### src/rtl/result_mem_reader.sv
// Streams COUNT words out of result memory starting at a base address.
// Valid/ready output with last flag; done pulses once per completed transfer.
module result_mem_reader #(
  parameter int ADDR_W = 7,
  parameter int DATA_W = 32
) (
  input  logic              clk,
  input  logic              rst,
  input  logic              start,
  input  logic [ADDR_W-1:0] base_addr,
  input  logic [ADDR_W:0]   count,
  output logic [ADDR_W-1:0] Ar,
  input  logic [DATA_W-1:0] mem_rd_data,
  output logic [DATA_W-1:0] out_data,
  output logic              out_valid,
  input  logic              out_ready,
  output logic              out_last,
  output logic              busy,
  output logic              done
);

  typedef enum logic [1:0] {
    IDLE  = 2'd0,
    READ  = 2'd1,
    DRAIN = 2'd2
  } state_e;

  localparam logic [ADDR_W:0] REM_ONE = (ADDR_W+1)'(1);

  state_e            state_q, state_d;
  logic [ADDR_W-1:0] addr_q, addr_d;
  logic [ADDR_W:0]   rem_q, rem_d;
  logic [ADDR_W-1:0] ar_q, ar_d;
  logic [DATA_W-1:0] out_data_q, out_data_d;
  logic              out_valid_q, out_valid_d;
  logic              out_last_q, out_last_d;
  logic              done_q, done_d;
  logic              busy_q, busy_d;
  logic              load;
  logic              hs;

  assign hs   = out_valid_q && out_ready;
  assign load = (state_q == READ) && (!out_valid_q || out_ready);

  always_ff @(posedge clk) begin
    if (rst) begin
      state_q     <= IDLE;
      addr_q      <= '0;
      rem_q       <= '0;
      ar_q        <= '0;
      out_data_q  <= '0;
      out_valid_q <= 1'b0;
      out_last_q  <= 1'b0;
      done_q      <= 1'b0;
      busy_q      <= 1'b0;
    end else begin
      state_q     <= state_d;
      addr_q      <= addr_d;
      rem_q       <= rem_d;
      ar_q        <= ar_d;
      out_data_q  <= out_data_d;
      out_valid_q <= out_valid_d;
      out_last_q  <= out_last_d;
      done_q      <= done_d;
      busy_q      <= busy_d;
    end
  end

  always_comb begin
    state_d = state_q;
    unique case (state_q)
      IDLE: begin
        if (start && count != '0) state_d = READ;
      end
      READ: begin
        if (load && rem_q == REM_ONE) state_d = DRAIN;
      end
      DRAIN: begin
        if (hs) state_d = IDLE;
      end
      default: state_d = IDLE;
    endcase
  end

  always_comb begin
    addr_d      = addr_q;
    rem_d       = rem_q;
    out_data_d  = out_data_q;
    out_valid_d = out_valid_q;
    out_last_d  = out_last_q;
    done_d      = 1'b0;
    unique case (state_q)
      IDLE: begin
        if (start) begin
          addr_d = base_addr;
          rem_d  = count;
          done_d = (count == '0);
        end
      end
      READ: begin
        if (load) begin
          out_data_d  = mem_rd_data;
          out_valid_d = 1'b1;
          out_last_d  = (rem_q == REM_ONE);
          addr_d      = addr_q + ADDR_W'(1);
          rem_d       = rem_q - REM_ONE;
        end
      end
      DRAIN: begin
        if (hs) begin
          out_valid_d = 1'b0;
          out_last_d  = 1'b0;
          done_d      = 1'b1;
        end
      end
      default: ;
    endcase
    // Ar tracks the fetch pointer in READ, then freezes on the last word
    unique case (state_d)
      READ:    ar_d = addr_d;
      DRAIN:   ar_d = ar_q;
      default: ar_d = '0;
    endcase
    busy_d = (state_d != IDLE);
  end

  assign Ar        = ar_q;
  assign out_data  = out_data_q;
  assign out_valid = out_valid_q;
  assign out_last  = out_last_q;
  assign busy      = busy_q;
  assign done      = done_q;

endmodule

### config.mk
export PLATFORM = ihp-sg13g2
export DESIGN_NAME = result_mem_reader
export DESIGN_NICKNAME = d
export VERILOG_FILES = /design/src/rtl/result_mem_reader.sv
export SDC_FILE = /design/constraint.sdc
export NUM_CORES = 1
export LEC_CHECK = 0
export ABC_AREA = 1
export BUFFER_PORTS_ARGS = -buffer_cell sg13g2_buf_2
export CAP_MARGIN = 20
export CORE_ASPECT_RATIO = 1.4
export CORE_MARGIN = 17
export CORE_UTILIZATION = 30
export CTS_BUF_LIST = sg13g2_buf_8
export DETAILED_ROUTE_END_ITERATION = 10
export GPL_TIMING_DRIVEN = 0
export SYNTH_ARGS = -nofsm -noshare
export SYNTH_HDL_FRONTEND = slang
export SYNTH_SLANG_ARGS = --single-unit
### constraint.sdc
create_clock -name clk -period 1.5 [get_ports clk]
set_input_delay 0.45 -clock clk [delete_from_list [all_inputs] [get_ports clk]]
set_output_delay 0.45 -clock clk [all_outputs]
set_load 0.1 [all_outputs]
### ihp-sg13g2_excerpts/config.mk
# Some lines of ihp-sg13g2/config.mk
# The design's config.mk overrides what is set with ?=.
export DONT_USE_CELLS += \
sg13g2_lgcp_1 \
sg13g2_sighold \
sg13g2_slgcp_1 \
sg13g2_dfrbp_2
export CORE_MARGIN ?= 17.5
export PLACE_DENSITY ?= 0.65
export MIN_ROUTING_LAYER    ?= Metal2
export MAX_ROUTING_LAYER    ?= Metal5
### ihp-sg13g2_excerpts/tech.lef
# Some lines of ihp-sg13g2/lef/sg13g2_tech.lef
LAYER Metal1
  TYPE ROUTING ;
  DIRECTION HORIZONTAL ;
  PITCH 0.42 ;
  WIDTH 0.16 ;
END Metal1
LAYER Metal2
  TYPE ROUTING ;
  DIRECTION VERTICAL ;
  PITCH 0.48 ;
  WIDTH 0.20 ;
END Metal2
LAYER Metal3
  TYPE ROUTING ;
  DIRECTION HORIZONTAL ;
  PITCH 0.42 ;
  WIDTH 0.20 ;
END Metal3
LAYER Metal4
  TYPE ROUTING ;
  DIRECTION VERTICAL ;
  PITCH 0.48 ;
  WIDTH 0.20 ;
END Metal4
LAYER Metal5
  TYPE ROUTING ;
  DIRECTION HORIZONTAL ;
  PITCH 0.42 ;
  WIDTH 0.20 ;
END Metal5
# Some lines of ihp-sg13g2/lef/sg13g2_stdcell.lef
SITE CoreSite
  CLASS CORE ;
  SIZE 0.48 BY 3.78 ;
END CoreSite
### ihp-sg13g2_excerpts/setRC.tcl
# Some lines of ihp-sg13g2/setRC.tcl
# Resistance in kohm and capacitance in pF, per um of wire. Final timing uses extracted values instead.
set_layer_rc -layer Metal2 -resistance 2.53519E-03 -capacitance 1.69121E-04
set_layer_rc -layer Metal3 -resistance 1.54329E-03 -capacitance 1.82832E-04
set_layer_rc -layer Metal4 -resistance 6.31424E-04 -capacitance 1.66454E-04
set_layer_rc -layer Metal5 -resistance 6.84051E-04 -capacitance 8.57431E-05
set_wire_rc -signal -resistance 2.07259E-03 -capacitance 1.73072E-04
set_wire_rc -clock -resistance 2.48603E-03 -capacitance 1.44812E-04
### ihp-sg13g2_excerpts/cells.lib
/* Parts of the Liberty data used for synthesis and timing (excerpt, values as in the source).
   Cells: for some kinds of gate, the type with the most instances after synthesis of run 1. Some
   cells of the worst setup path after synthesis of run 1 are included. Some of that path's arcs
   have their delay table, with only the index points near the path's slews and loads. Further
   tables are examples, with their first few index points only. Other cells, attributes and tables
   are omitted. */
/* ihp-sg13g2/lib/sg13g2_stdcell_typ_1p20V_25C.lib */
library (sg13g2_stdcell_typ_1p20V_25C) {
  delay_model : table_lookup;
  capacitive_load_unit (1,pf);
  leakage_power_unit : "1pW";
  time_unit : "1ns";
  voltage_unit : "1V";
  nom_temperature : 25;
  nom_voltage : 1.2;
  operating_conditions (sg13g2_stdcell_typ_1p20V_25C) {
    process : 1;
    temperature : 25;
    voltage : 1.2;
  }
  power_lut_template (POWER_7x7ds1) {
    variable_1 : input_transition_time;
    variable_2 : total_output_net_capacitance;
  }
  lu_table_template (TIMING_DELAY_7x7ds1) {
    variable_1 : input_net_transition;
    variable_2 : total_output_net_capacitance;
  }
  power_lut_template (passive_POWER_7x1ds1) {
    variable_1 : input_transition_time;
  }
  cell (sg13g2_a21oi_1) {
    area : 9.072;
    cell_leakage_power : 114.477;
    pin (Y) {
      direction : "output";
      function : "!((A1*A2)+B1)";
      timing () {
        related_pin : "A2";
        timing_sense : negative_unate;
        timing_type : combinational;
        cell_rise (TIMING_DELAY_7x7ds1) {
          index_1 ("0.0186, 0.0966, 0.174");
          index_2 ("0.001, 0.0234");
          values ( \
            "0.0549455, 0.186451", \
            "0.0831245, 0.219637", \
            "0.100136, 0.247476" \
          );
        }
      }
      internal_power () {
        related_pin : "B1";
        rise_power (POWER_7x7ds1) {
          index_1 ("0.0186, 0.0966, 0.174");
          index_2 ("0.001, 0.0234, 0.039");
          values ( \
            "0.00220478, 0.00264468, 0.0026041", \
            "0.00214634, 0.00240001, 0.00244723", \
            "0.00229774, 0.00232475, 0.00238325" \
          );
        }
      }
    }
    pin (A1) {
      direction : "input";
      capacitance : 0.00301392;
    }
    pin (A2) {
      direction : "input";
      capacitance : 0.00304949;
    }
    pin (B1) {
      direction : "input";
      capacitance : 0.00287829;
    }
  }
  cell (sg13g2_dfrbpq_1) {
    area : 48.9888;
    cell_leakage_power : 510.516;
    pin (Q) {
      direction : "output";
      function : "IQ";
      timing () {
        related_pin : "CLK";
        timing_sense : non_unate;
        timing_type : rising_edge;
        cell_rise (TIMING_DELAY_7x7ds1) {
          index_1 ("0.0186, 0.0966, 0.174");
          index_2 ("0.108, 0.18");
          values ( \
            "0.456284, 0.655461", \
            "0.494267, 0.693571", \
            "0.519756, 0.718981" \
          );
        }
      }
    }
    pin (CLK) {
      direction : "input";
      capacitance : 0.00276968;
      internal_power () {
        rise_power (passive_POWER_7x1ds1) {
          index_1 ("0.0186, 0.0966, 0.174");
          values ( \
            "0.0110468, 0.0106605, 0.0106869" \
          );
        }
      }
    }
    pin (D) {
      direction : "input";
      capacitance : 0.00141962;
    }
    pin (RESET_B) {
      direction : "input";
      capacitance : 0.00508666;
    }
    ff (IQ,IQN) {
      clear : "RESET_B'";
      clocked_on : "CLK";
      next_state : "D";
    }
  }
  cell (sg13g2_inv_1) {
    area : 5.4432;
    cell_leakage_power : 63.0032;
    pin (Y) {
      direction : "output";
      function : "!(A)";
      timing () {
        related_pin : "A";
        timing_sense : negative_unate;
        timing_type : combinational;
        cell_fall (TIMING_DELAY_7x7ds1) {
          index_1 ("0.0186, 0.0966, 0.174, 0.3294, 0.6408");
          index_2 ("0.001, 0.0234, 0.039");
          values ( \
            "0.0198838, 0.0721482, 0.106608", \
            "0.0396842, 0.11785, 0.155482", \
            "0.0504068, 0.151895, 0.196172", \
            "0.0639681, 0.20284, 0.259958", \
            "0.0825663, 0.278092, 0.355484" \
          );
        }
      }
    }
    pin (A) {
      direction : "input";
      capacitance : 0.00286745;
    }
  }
  cell (sg13g2_nand2_1) {
    area : 7.2576;
    cell_leakage_power : 81.2456;
    pin (Y) {
      direction : "output";
      function : "!(A*B)";
      timing () {
        related_pin : "A";
        timing_sense : negative_unate;
        timing_type : combinational;
        cell_fall (TIMING_DELAY_7x7ds1) {
          index_1 ("0.0186, 0.0966, 0.174");
          index_2 ("0.001, 0.0234");
          values ( \
            "0.0301493, 0.124142", \
            "0.0529312, 0.165599", \
            "0.0657727, 0.201198" \
          );
        }
      }
      timing () {
        related_pin : "B";
        timing_sense : negative_unate;
        timing_type : combinational;
        cell_rise (TIMING_DELAY_7x7ds1) {
          index_1 ("0.0966, 0.174, 0.3294");
          index_2 ("0.001, 0.0234");
          values ( \
            "0.0522366, 0.133473", \
            "0.0659379, 0.1681", \
            "0.0840519, 0.222351" \
          );
        }
      }
    }
    pin (A) {
      direction : "input";
      capacitance : 0.00288593;
    }
    pin (B) {
      direction : "input";
      capacitance : 0.00297812;
    }
  }
  cell (sg13g2_nor2_1) {
    area : 7.2576;
    pin (Y) {
      direction : "output";
      function : "!(A+B)";
      timing () {
        related_pin : "B";
        timing_sense : negative_unate;
        timing_type : combinational;
        cell_rise (TIMING_DELAY_7x7ds1) {
          index_1 ("0.0186, 0.0966");
          index_2 ("0.001, 0.0234, 0.039");
          values ( \
            "0.0354437, 0.167884, 0.257977", \
            "0.0583183, 0.203188, 0.293381" \
          );
        }
      }
    }
    pin (A) {
      direction : "input";
      capacitance : 0.00304068;
    }
    pin (B) {
      direction : "input";
      capacitance : 0.00291906;
    }
  }
  cell (sg13g2_o21ai_1) {
    area : 9.072;
    cell_leakage_power : 126.64;
    pin (Y) {
      direction : "output";
      function : "!((A1+A2)*B1)";
    }
    pin (A1) {
      direction : "input";
      capacitance : 0.00337155;
    }
    pin (A2) {
      direction : "input";
      capacitance : 0.0033406;
    }
    pin (B1) {
      direction : "input";
      capacitance : 0.00320963;
    }
  }
}
# == Word-level counts from Yosys, hierarchy flattened ==
# Index checks and enable logic that the tools add are counted.
# word_totals
wordCells,53
regBits,60
# classes
n_eq_ne,8
n_reduce_logical,15
n_addsub,2
n_mux,19
# ops
cell,count
$pmux 7 s2,2
$mux 8,2
$pmux 8 s2,1
$mux 7,2
$eq 8x1->1 const B,1
$logic_not 8->1,1
$reduce_bool 8->1,1
$sub 8x1->8 const B,1
$add 7x1->7 const B,1
$mux 2,3
$ne 2x2->1 const B,3
$pmux 1 s2,3
$pmux 2 s3,1
$reduce_and 3->1,2
$reduce_bool 2->1,3
$mux 1,5
$eq 2x1->1 const B,2
$eq 2x2->1 const B,2
$logic_and 1x1->1,4
$logic_not 2->1,1
$reduce_and 2->1,1
$logic_not 1->1,1
$logic_or 1x1->1,1

# == Logic depth before layout (Yosys ltp) ==
# Gate-level depths: netlist of run 1.
# logic_depth
depth_word,8
ltp_mapped,10
mapped_depth_nobuf,10

# == Worst setup path before layout of run 1 ==
# OpenSTA, ideal clock, no wires.
# synth_path
kind,register -> register
start,register out_valid_q (netlist: out_valid)
end,register rem_q[7]
stages_incl_launch_ff,9
arrival_time_ns,1.262
slack_ns,0.111
required_time_ns,1.374
path_buffers,0
cell_sequence,dfrbpq_1 > nand2_1 > nand2_2 > inv_1 > nor2_1 > inv_1 > nand2_1 > nand2_1 > a21oi_1
# synth_between
elab_chain_cells,5
# synth_lines
item,line,rtl
from (decl),35,"logic out_valid_q, out_valid_d;"
from (signal assigned),62,out_valid_q <= out_valid_d;
$logic_not 1->1,43,assign load = (state_q == READ) && (!out_valid_q || out_ready);
$logic_or 1x1->1,43,
$logic_and 1x1->1,43,
$ne 2x2->1 (no source line),n/a,
$reduce_and 3->1 (no source line),n/a,
to (signal assigned),59,rem_q <= rem_d;
to (decl),32,"logic [ADDR_W:0] rem_q, rem_d;"
# Every way passes these cells.
# A chain may end at the register's enable or synchronous reset.

# == Worst setup path in the final report of run 1 ==
# layout_path
start,register state_q[0]
end,register ar_q[6] (netlist: Ar[6])
# layout_between
elab_chain_cells,7
word_cells_on_any_way,14
classes_between,eq/ne: 4; mux: 7; reduce/logical: 3
# layout_lines
item,line,rtl
from (decl),30,"state_e state_q, state_d;"
from (signal assigned),57,state_q <= state_d;
$eq 2x1->1,"43, 71, 92",
$logic_and 1x1->1,43,
$logic_and 1x1->1,76,if (load && rem_q == REM_ONE) state_d = DRAIN;
$mux 2,76,
$pmux 2 s3,71,unique case (state_q)
$eq 2x2->1 or $eq 2x1->1 (tied branches),119,unique case (state_d)
$pmux 7 s2,119,
to (signal assigned),60,ar_q <= ar_d;
to (decl),33,"logic [ADDR_W-1:0] ar_q, ar_d;"
# Parallel ways exist; a longest one is shown, timed or not.

# == Cells and area after synthesis of run 1, for the excerpt's cell types ==
# synth_cell_usage
cell,count,total_area_um2
dfrbpq_1,60,2939.3
inv_1,53,288.5
a21oi_1,49,444.5
o21ai_1,48,435.5
nand2_1,35,254.0
nor2_1,17,123.4
other types (19),67,643.9
all cells,329,5129.1

# == Cell delays on the worst setup path before layout of run 1 ==
# OpenSTA, ideal clock, no wires.
# synth_path_start
kind,register -> register
launch_clock_arrival_ns,0.0000
# synth_path_arcs
cell,pins,edge_in_out,input_transition_ns,load_pF,arc_delay_ns
dfrbpq_1,CLK -> Q,rise -> rise,0.0000,0.1091,0.4503
nand2_1,B -> Y,rise -> fall,0.4468,0.0084,0.1595
nand2_2,B -> Y,fall -> rise,0.1117,0.0105,0.0696
inv_1,A -> Y,rise -> fall,0.0514,0.0145,0.0663
nor2_1,B -> Y,fall -> rise,0.0554,0.0210,0.1696
inv_1,A -> Y,rise -> fall,0.1895,0.0239,0.1584
nand2_1,B -> Y,fall -> rise,0.1138,0.0060,0.0744
nand2_1,A -> Y,rise -> fall,0.0554,0.0030,0.0501
a21oi_1,A2 -> Y,fall -> rise,0.0367,0.0014,0.0639
# synth_path_end
arrival_time_ns,1.2622
required_time_ns,1.3736
slack_ns,0.1114

==> impl_metrics.ini, run 1 <==
[outcome]
status = complete, but fails checks
violations = fanout limit

[cts]
cts_buffers = 17
cts.sinks = 60
clkTransAtPathRegs_ns = 0.03
clock_latency_ns = 0.23
clockRootBuffer = buf_8
cts_hold_buffers = 0
clockBufferDepth = 2
cts.htree.levels = 4
cts_tree = built

[global_route]
grt_max_degree = 17
antenna_found_initial = 0
grt_use_total_pct = 6.15
grt_pass1_wl_mm = 18.1
grt_pass1_vias = 2675
grt-ovfl-total = 0

[final_layout]
fin_nets = 568
antennaDiodeCount = 0
multiInputGateArea_mm2 = 0.00175
finalInstanceArea_mm2 = 0.00696
final_layout_size_suffix_gt1_share_pct = 22.9
seq_area_mm2 = 0.00294
final.fill_count = 1076
area_delta_synth_final_pct = 35.7

[critical_path]
start_kind = register
crit_fanout = 8
end_kind = register
cp_data_arrival_time_ns = 1.51
critPathRequiredTime_ns = 1.61
worst-setup-path-type = reg -> reg

[logic_synthesis]
yosys.cell_types.count = 25
synth_seq_area_share_pct = 57.3
synth_seq_cells = 60
syn_avg_cell_area_um2 = 15.6
yosys_warnings = 1
synthCells = 329
syn_area_mm2 = 0.00513

[placement]
place.gp.congestion = 0.542
hpwl_mm = 9.84
dpl_cell_area_mm2 = 0.00651
io_buffers = 92

[power]
ir_drop_mv = 5.11
p_leak_uw = 0.631
power.density_mw_per_mm2 = 645

[detailed_routing]
wl_per_cell_um = 23.0
drtIter0Drc = 120
vias = 2673
drtPass1Iterations = 4
vias_per_cell = 5.15
route.detailed.drc = 0
final_antenna_net_count = 0
totalWireLength_mm = 11.9

[timing]
drv_fanout = 1
min_period_ns = 1.40
worst_slew_pin_slew_ns = 0.252
hold_violations = 0
fin_worst_skew_ns = 0.00645
final_max_slew_viol_count = 0
tns_ns = 0
fmax_ghz = 0.714
period_share_pct = 93.4
slew_headroom_pct = 89.9
setup_viol = 0

[die]
dieArea_mm2 = 0.0273
core_area_mm2 = 0.0166
row_count = 40
tap_cells = 0
die_w_um = 145
die-height_um = 189
pin_count = 94
initial_core_util_pct = 30.9

[min_path]
hold_path.class = reg -> reg

[job]
drv_cap = 0
==> metal layers <==
| metal | up-vias | track usage [%] | routed length [um] |
|---|---|---|---|
| Metal3 | 44 | 8.98 | 5040 |
| Metal2 | 1178 | 16.4 | 6680 |
| Metal1 | 1449 | - | - |
| Metal5 | - | 0 | 4 |
| Metal4 | 2 | 0.135 | 225 |
==> where the power goes <==
| part | internal (uW) | total [uW] | switching [uW] |
|---|---|---|---|
| sequential | 2350 | 2400 | 53.9 |
| clock | 829 | 1290 | 464 |
| combinational | 194 | 792 | 599 |
==> logic make-up (layout without fill, tap and decap cells) <==
family | after synthesis | in the layout | synth area share, %
compound gates | 106 | 106 | 19.3
buf+inv | 70 | 201 | 8.42
flops | 60 | 60 | 57.3
other cells | 1 | 60 | 0.141
simple gates | 92 | 92 | 14.9
==> stage by stage <==
| step | utilization (%) | std cells | total power [uW] | setup slack, ns | hold slack (ns) |
|---|---|---|---|---|---|
| 6_report | 41.9 | 519 | 4490 | 0.0997 | 0.285 |
| 5_1_grt | 41.9 | 519 | 4650 | -0.000361 | 0.297 |
| 4_1_cts | 41.7 | 517 | 4520 | 0.0442 | 0.285 |
| 3_5_place_dp | 39.2 | 496 | 3210 | -0.119 | 0.277 |
| 3_3_place_gp | 38.5 | 480 | 3180 | -0.0665 | 0.276 |
| 2_1_floorplan | - | 388 | 2990 | 0.111 | 0.291 |
==> final timing paths <==
path	from	depth (start not counted)	to	slack [ns]
worst max-delay path	state_q[0]$_SDFF_PP0_	11	Ar[6]$_SDFFE_PP0N_	0.1
worst max register to register	state_q[0]$_SDFF_PP0_	11	Ar[6]$_SDFFE_PP0N_	0.1
worst min-delay path	out_data[25]$_SDFFE_PP0P_	2	out_data[25]$_SDFFE_PP0P_	0.28
worst min register to register	out_data[25]$_SDFFE_PP0P_	2	out_data[25]$_SDFFE_PP0P_	0.28
==> critical path, cell delays in order (launching register included) <==
cell and delay (ns):
dfrbpq_2 0.21, inv_4 0.03, nor2_2 0.07, buf_4 0.13, nand3_1 0.14, nor3_2 0.19, nand3_1 0.16, nor3_1 0.12
nor2b_1 0.07, nand2_1 0.04, nand3_1 0.07, nand2_1 0.05
==> cell usage after synthesis, drive strengths merged <==
library cell / instances / area (um2)
dfrbpq: 60 / 2940
inv: 55 / 307
a21oi: 49 / 445
o21ai: 48 / 435
nand2: 36 / 265
nor2: 18 / 134
buf: 15 / 125
nand3: 13 / 118
nor3: 7 / 70.8
nand2b: 6 / 54.4
a22oi: 5 / 54.2
nor4: 5 / 54.4
and2: 4 / 36.3
a21o: 2 / 25.4
a221oi: 2 / 29.0
nand4: 1 / 10.9
nor2b: 1 / 9.07
or2: 1 / 9.07
tiehi: 1 / 7.26
==> repair_timing <==
item,4_1_cts,5_1_grt
setup buffers,0,2
setup endpoints to repair,5,23
gates resized for setup,1,4
pin swaps,1,3
==> cells in the final DEF, fill, tap and decap left out, types with 17 or more instances in the layout <==
| cell | instances |
|---|---|
| tiehi | 60 |
| dfrbpq_1 | 59 |
| buf_2 | 93 |
| nand2_1 | 34 |
| inv_1 | 57 |
| buf_1 | 30 |
| buf_8 | 18 |
| o21ai_1 | 48 |
| nor2_1 | 17 |
| a21oi_1 | 49 |
==> registers in the layout, summed over array words and instances, names as in the netlist, 2 cells and up <==
| name | count |
|---|---|
| addr_q | 7 |
| out_data | 32 |
| Ar | 7 |
| rem_q | 8 |
| state_q | 2 |
==> area by class of cell <==
cell class,instances,area share [%]
clock buffers,17,5.76
plain buffers,15,1.80
multi-input cells,198,25.2
flip-flops and latches,60,42.3
repair buffers,110,14.0
tie cells,60,6.26
inverters,55,4.41
clock inverters,4,0.313
(Power assumes the default switching activity.)
==> run 2, diff against run 1 <==
--- a/config.mk
+++ b/config.mk
@@ -14,6 +14,7 @@
 export CTS_BUF_LIST = sg13g2_buf_8
 export DETAILED_ROUTE_END_ITERATION = 10
 export GPL_TIMING_DRIVEN = 0
+export RECOVER_POWER = 50
 export SYNTH_ARGS = -nofsm -noshare
 export SYNTH_HDL_FRONTEND = slang
 export SYNTH_SLANG_ARGS = --single-unit
==> impl_metrics.ini, run 2 (synthesized netlist as in run 1, its figures left out) <==
[final_layout]
final.fill_count = 1095
area_delta_synth_final_pct = 34.1
final_cell_mix = buf_1 (74), tiehi (60), dfrbpq_1 (59)
seq_area_mm2 = 0.00294
antennaDiodeCount = 0
final_layout_size_suffix_gt1_share_pct = 14.5
multiInputGateArea_mm2 = 0.00175
finalInstanceArea_mm2 = 0.00688
fin_nets = 568
largest_reg_flops = 32
utilization_pct = 41.4
mostFrequentLayoutCell = buf_1

[critical_path]
end_kind = register
start_kind = register
worst-setup-path-type = reg -> reg
crit_fanout = 8
cp_data_arrival_time_ns = 1.50
critPathRequiredTime_ns = 1.61

[cts]
clkTransAtPathRegs_ns = 0.03
cts_buffers = 17
cts.htree.levels = 4
clockBufferDepth = 2
clockRootBuffer = buf_8
cts.sinks = 60
clock_latency_ns = 0.23
cts_tree = built

[detailed_routing]
totalWireLength_mm = 11.9
drtIter0Drc = 126
drtPass1Iterations = 4
wl_per_cell_um = 22.9
vias = 2670
final_antenna_net_count = 0
vias_per_cell = 5.14
route.detailed.drc = 0

[placement]
hpwl_mm = 9.84
place.gp.congestion = 0.542
dpl_cell_area_mm2 = 0.00651
io_buffers = 92

[timing]
fmax_ghz = 0.716
drv_fanout = 1
setup_viol = 0
period_share_pct = 93.1
hold_violations = 0
fin_worst_skew_ns = 0.00673
slew_headroom_pct = 82.2
holdWs_ns = 0.283
final_max_slew_viol_count = 0
worst_slew_pin_slew_ns = 0.447
min_period_ns = 1.40

[power]
ir_drop_mv = 4.86
totalPowerFinal_uw = 4470
p_leak_uw = 0.631
power.density_mw_per_mm2 = 649

[die]
die_w_um = 145
dieArea_mm2 = 0.0273
initial_core_util_pct = 30.9
pin_count = 94
tap_cells = 0
core_area_mm2 = 0.0166
row_count = 40
die-height_um = 189

[global_route]
grt_pass1_wl_mm = 18.1
grt_max_degree = 17
grt_pass1_vias = 2675
antenna_found_initial = 0
grt_use_total_pct = 6.15
grt-ovfl-total = 0

[job]
drv_cap = 0

[min_path]
hold_path.class = reg -> reg

[outcome]
status = complete, but fails checks
violations = fanout limit
[run 2: cell types whose count changed in the layout (fill, tap and decap cells not counted)]
| cell | previous run | this run |
|---|---|---|
| buf_1 | 30 | 74 |
| buf_2 | 93 | 49 |
[run 2: routing by layer]
metal / global-route usage (%) / vias to the layer above / part of all wire (%) / wire, um
Metal5: 0 / - / 0 / 0
Metal4: 0.135 / 0 / 2.1 / 246
Metal3: 8.98 / 44 / 42 / 5010
Metal2: 16.4 / 1177 / 56 / 6620
Metal1: - / 1449 / - / -
[run 2: critical path: stages, from the launching register on]
cell and delay [ns]:
dfrbpq_2 0.21, inv_4 0.03, nor2_2 0.07, buf_4 0.13, nand3_1 0.14, nor3_2 0.19
nand3_1 0.16, nor3_1 0.12, nor2b_1 0.07, nand2_1 0.04, nand3_1 0.07, nand2_1 0.05
[run 2: layout make-up]
class / count / area share [%]
Buffer: 15 / 1.82
Clock buffer: 17 / 5.83
Clock inverter: 4 / 0.316
Inverter: 55 / 4.46
Multi-Input combinational cell: 198 / 25.5
Sequential cell: 60 / 42.7
Tie cell: 60 / 6.33
Timing Repair Buffer: 110 / 13.0
[run 2: repair_timing]
action / 4_1_cts / 5_1_grt
setup buffers: 0 / 2
setup endpoints to repair: 5 / 23
hold buffers: 0 / 0
hold endpoints to repair: 0 / 0
resized for setup: 1 / 4
pin swaps: 1 / 3
[run 2: worst paths after layout]
check | from | end | slack, ns | cells past startpoint
setup / recovery | state_q[0]$_SDFF_PP0_ | Ar[6]$_SDFFE_PP0N_ | 0.10 | 11
hold / removal | out_data[25]$_SDFFE_PP0P_ | out_data[25]$_SDFFE_PP0P_ | 0.28 | 2
hold reg to reg | out_data[25]$_SDFFE_PP0P_ | out_data[25]$_SDFFE_PP0P_ | 0.28 | 2
setup reg to reg | state_q[0]$_SDFF_PP0_ | Ar[6]$_SDFFE_PP0N_ | 0.10 | 11
[run 2: through the flow]
stage	setup slack [ns]	cells	setup TNS [ns]
after CTS	0.0442	517	0
after global placement	-0.0665	480	-0.241
final	0.104	519	0
after floorplan	0.111	388	0
after global routing	-0.000361	519	-0.000361
after detailed placement	-0.119	496	-2.92
[run 2: where the power goes]
part,switching [uW],internal [uW]
Combinational,597,170
Clock,465,829
Sequential,52.1,2350
Total,1110,3350
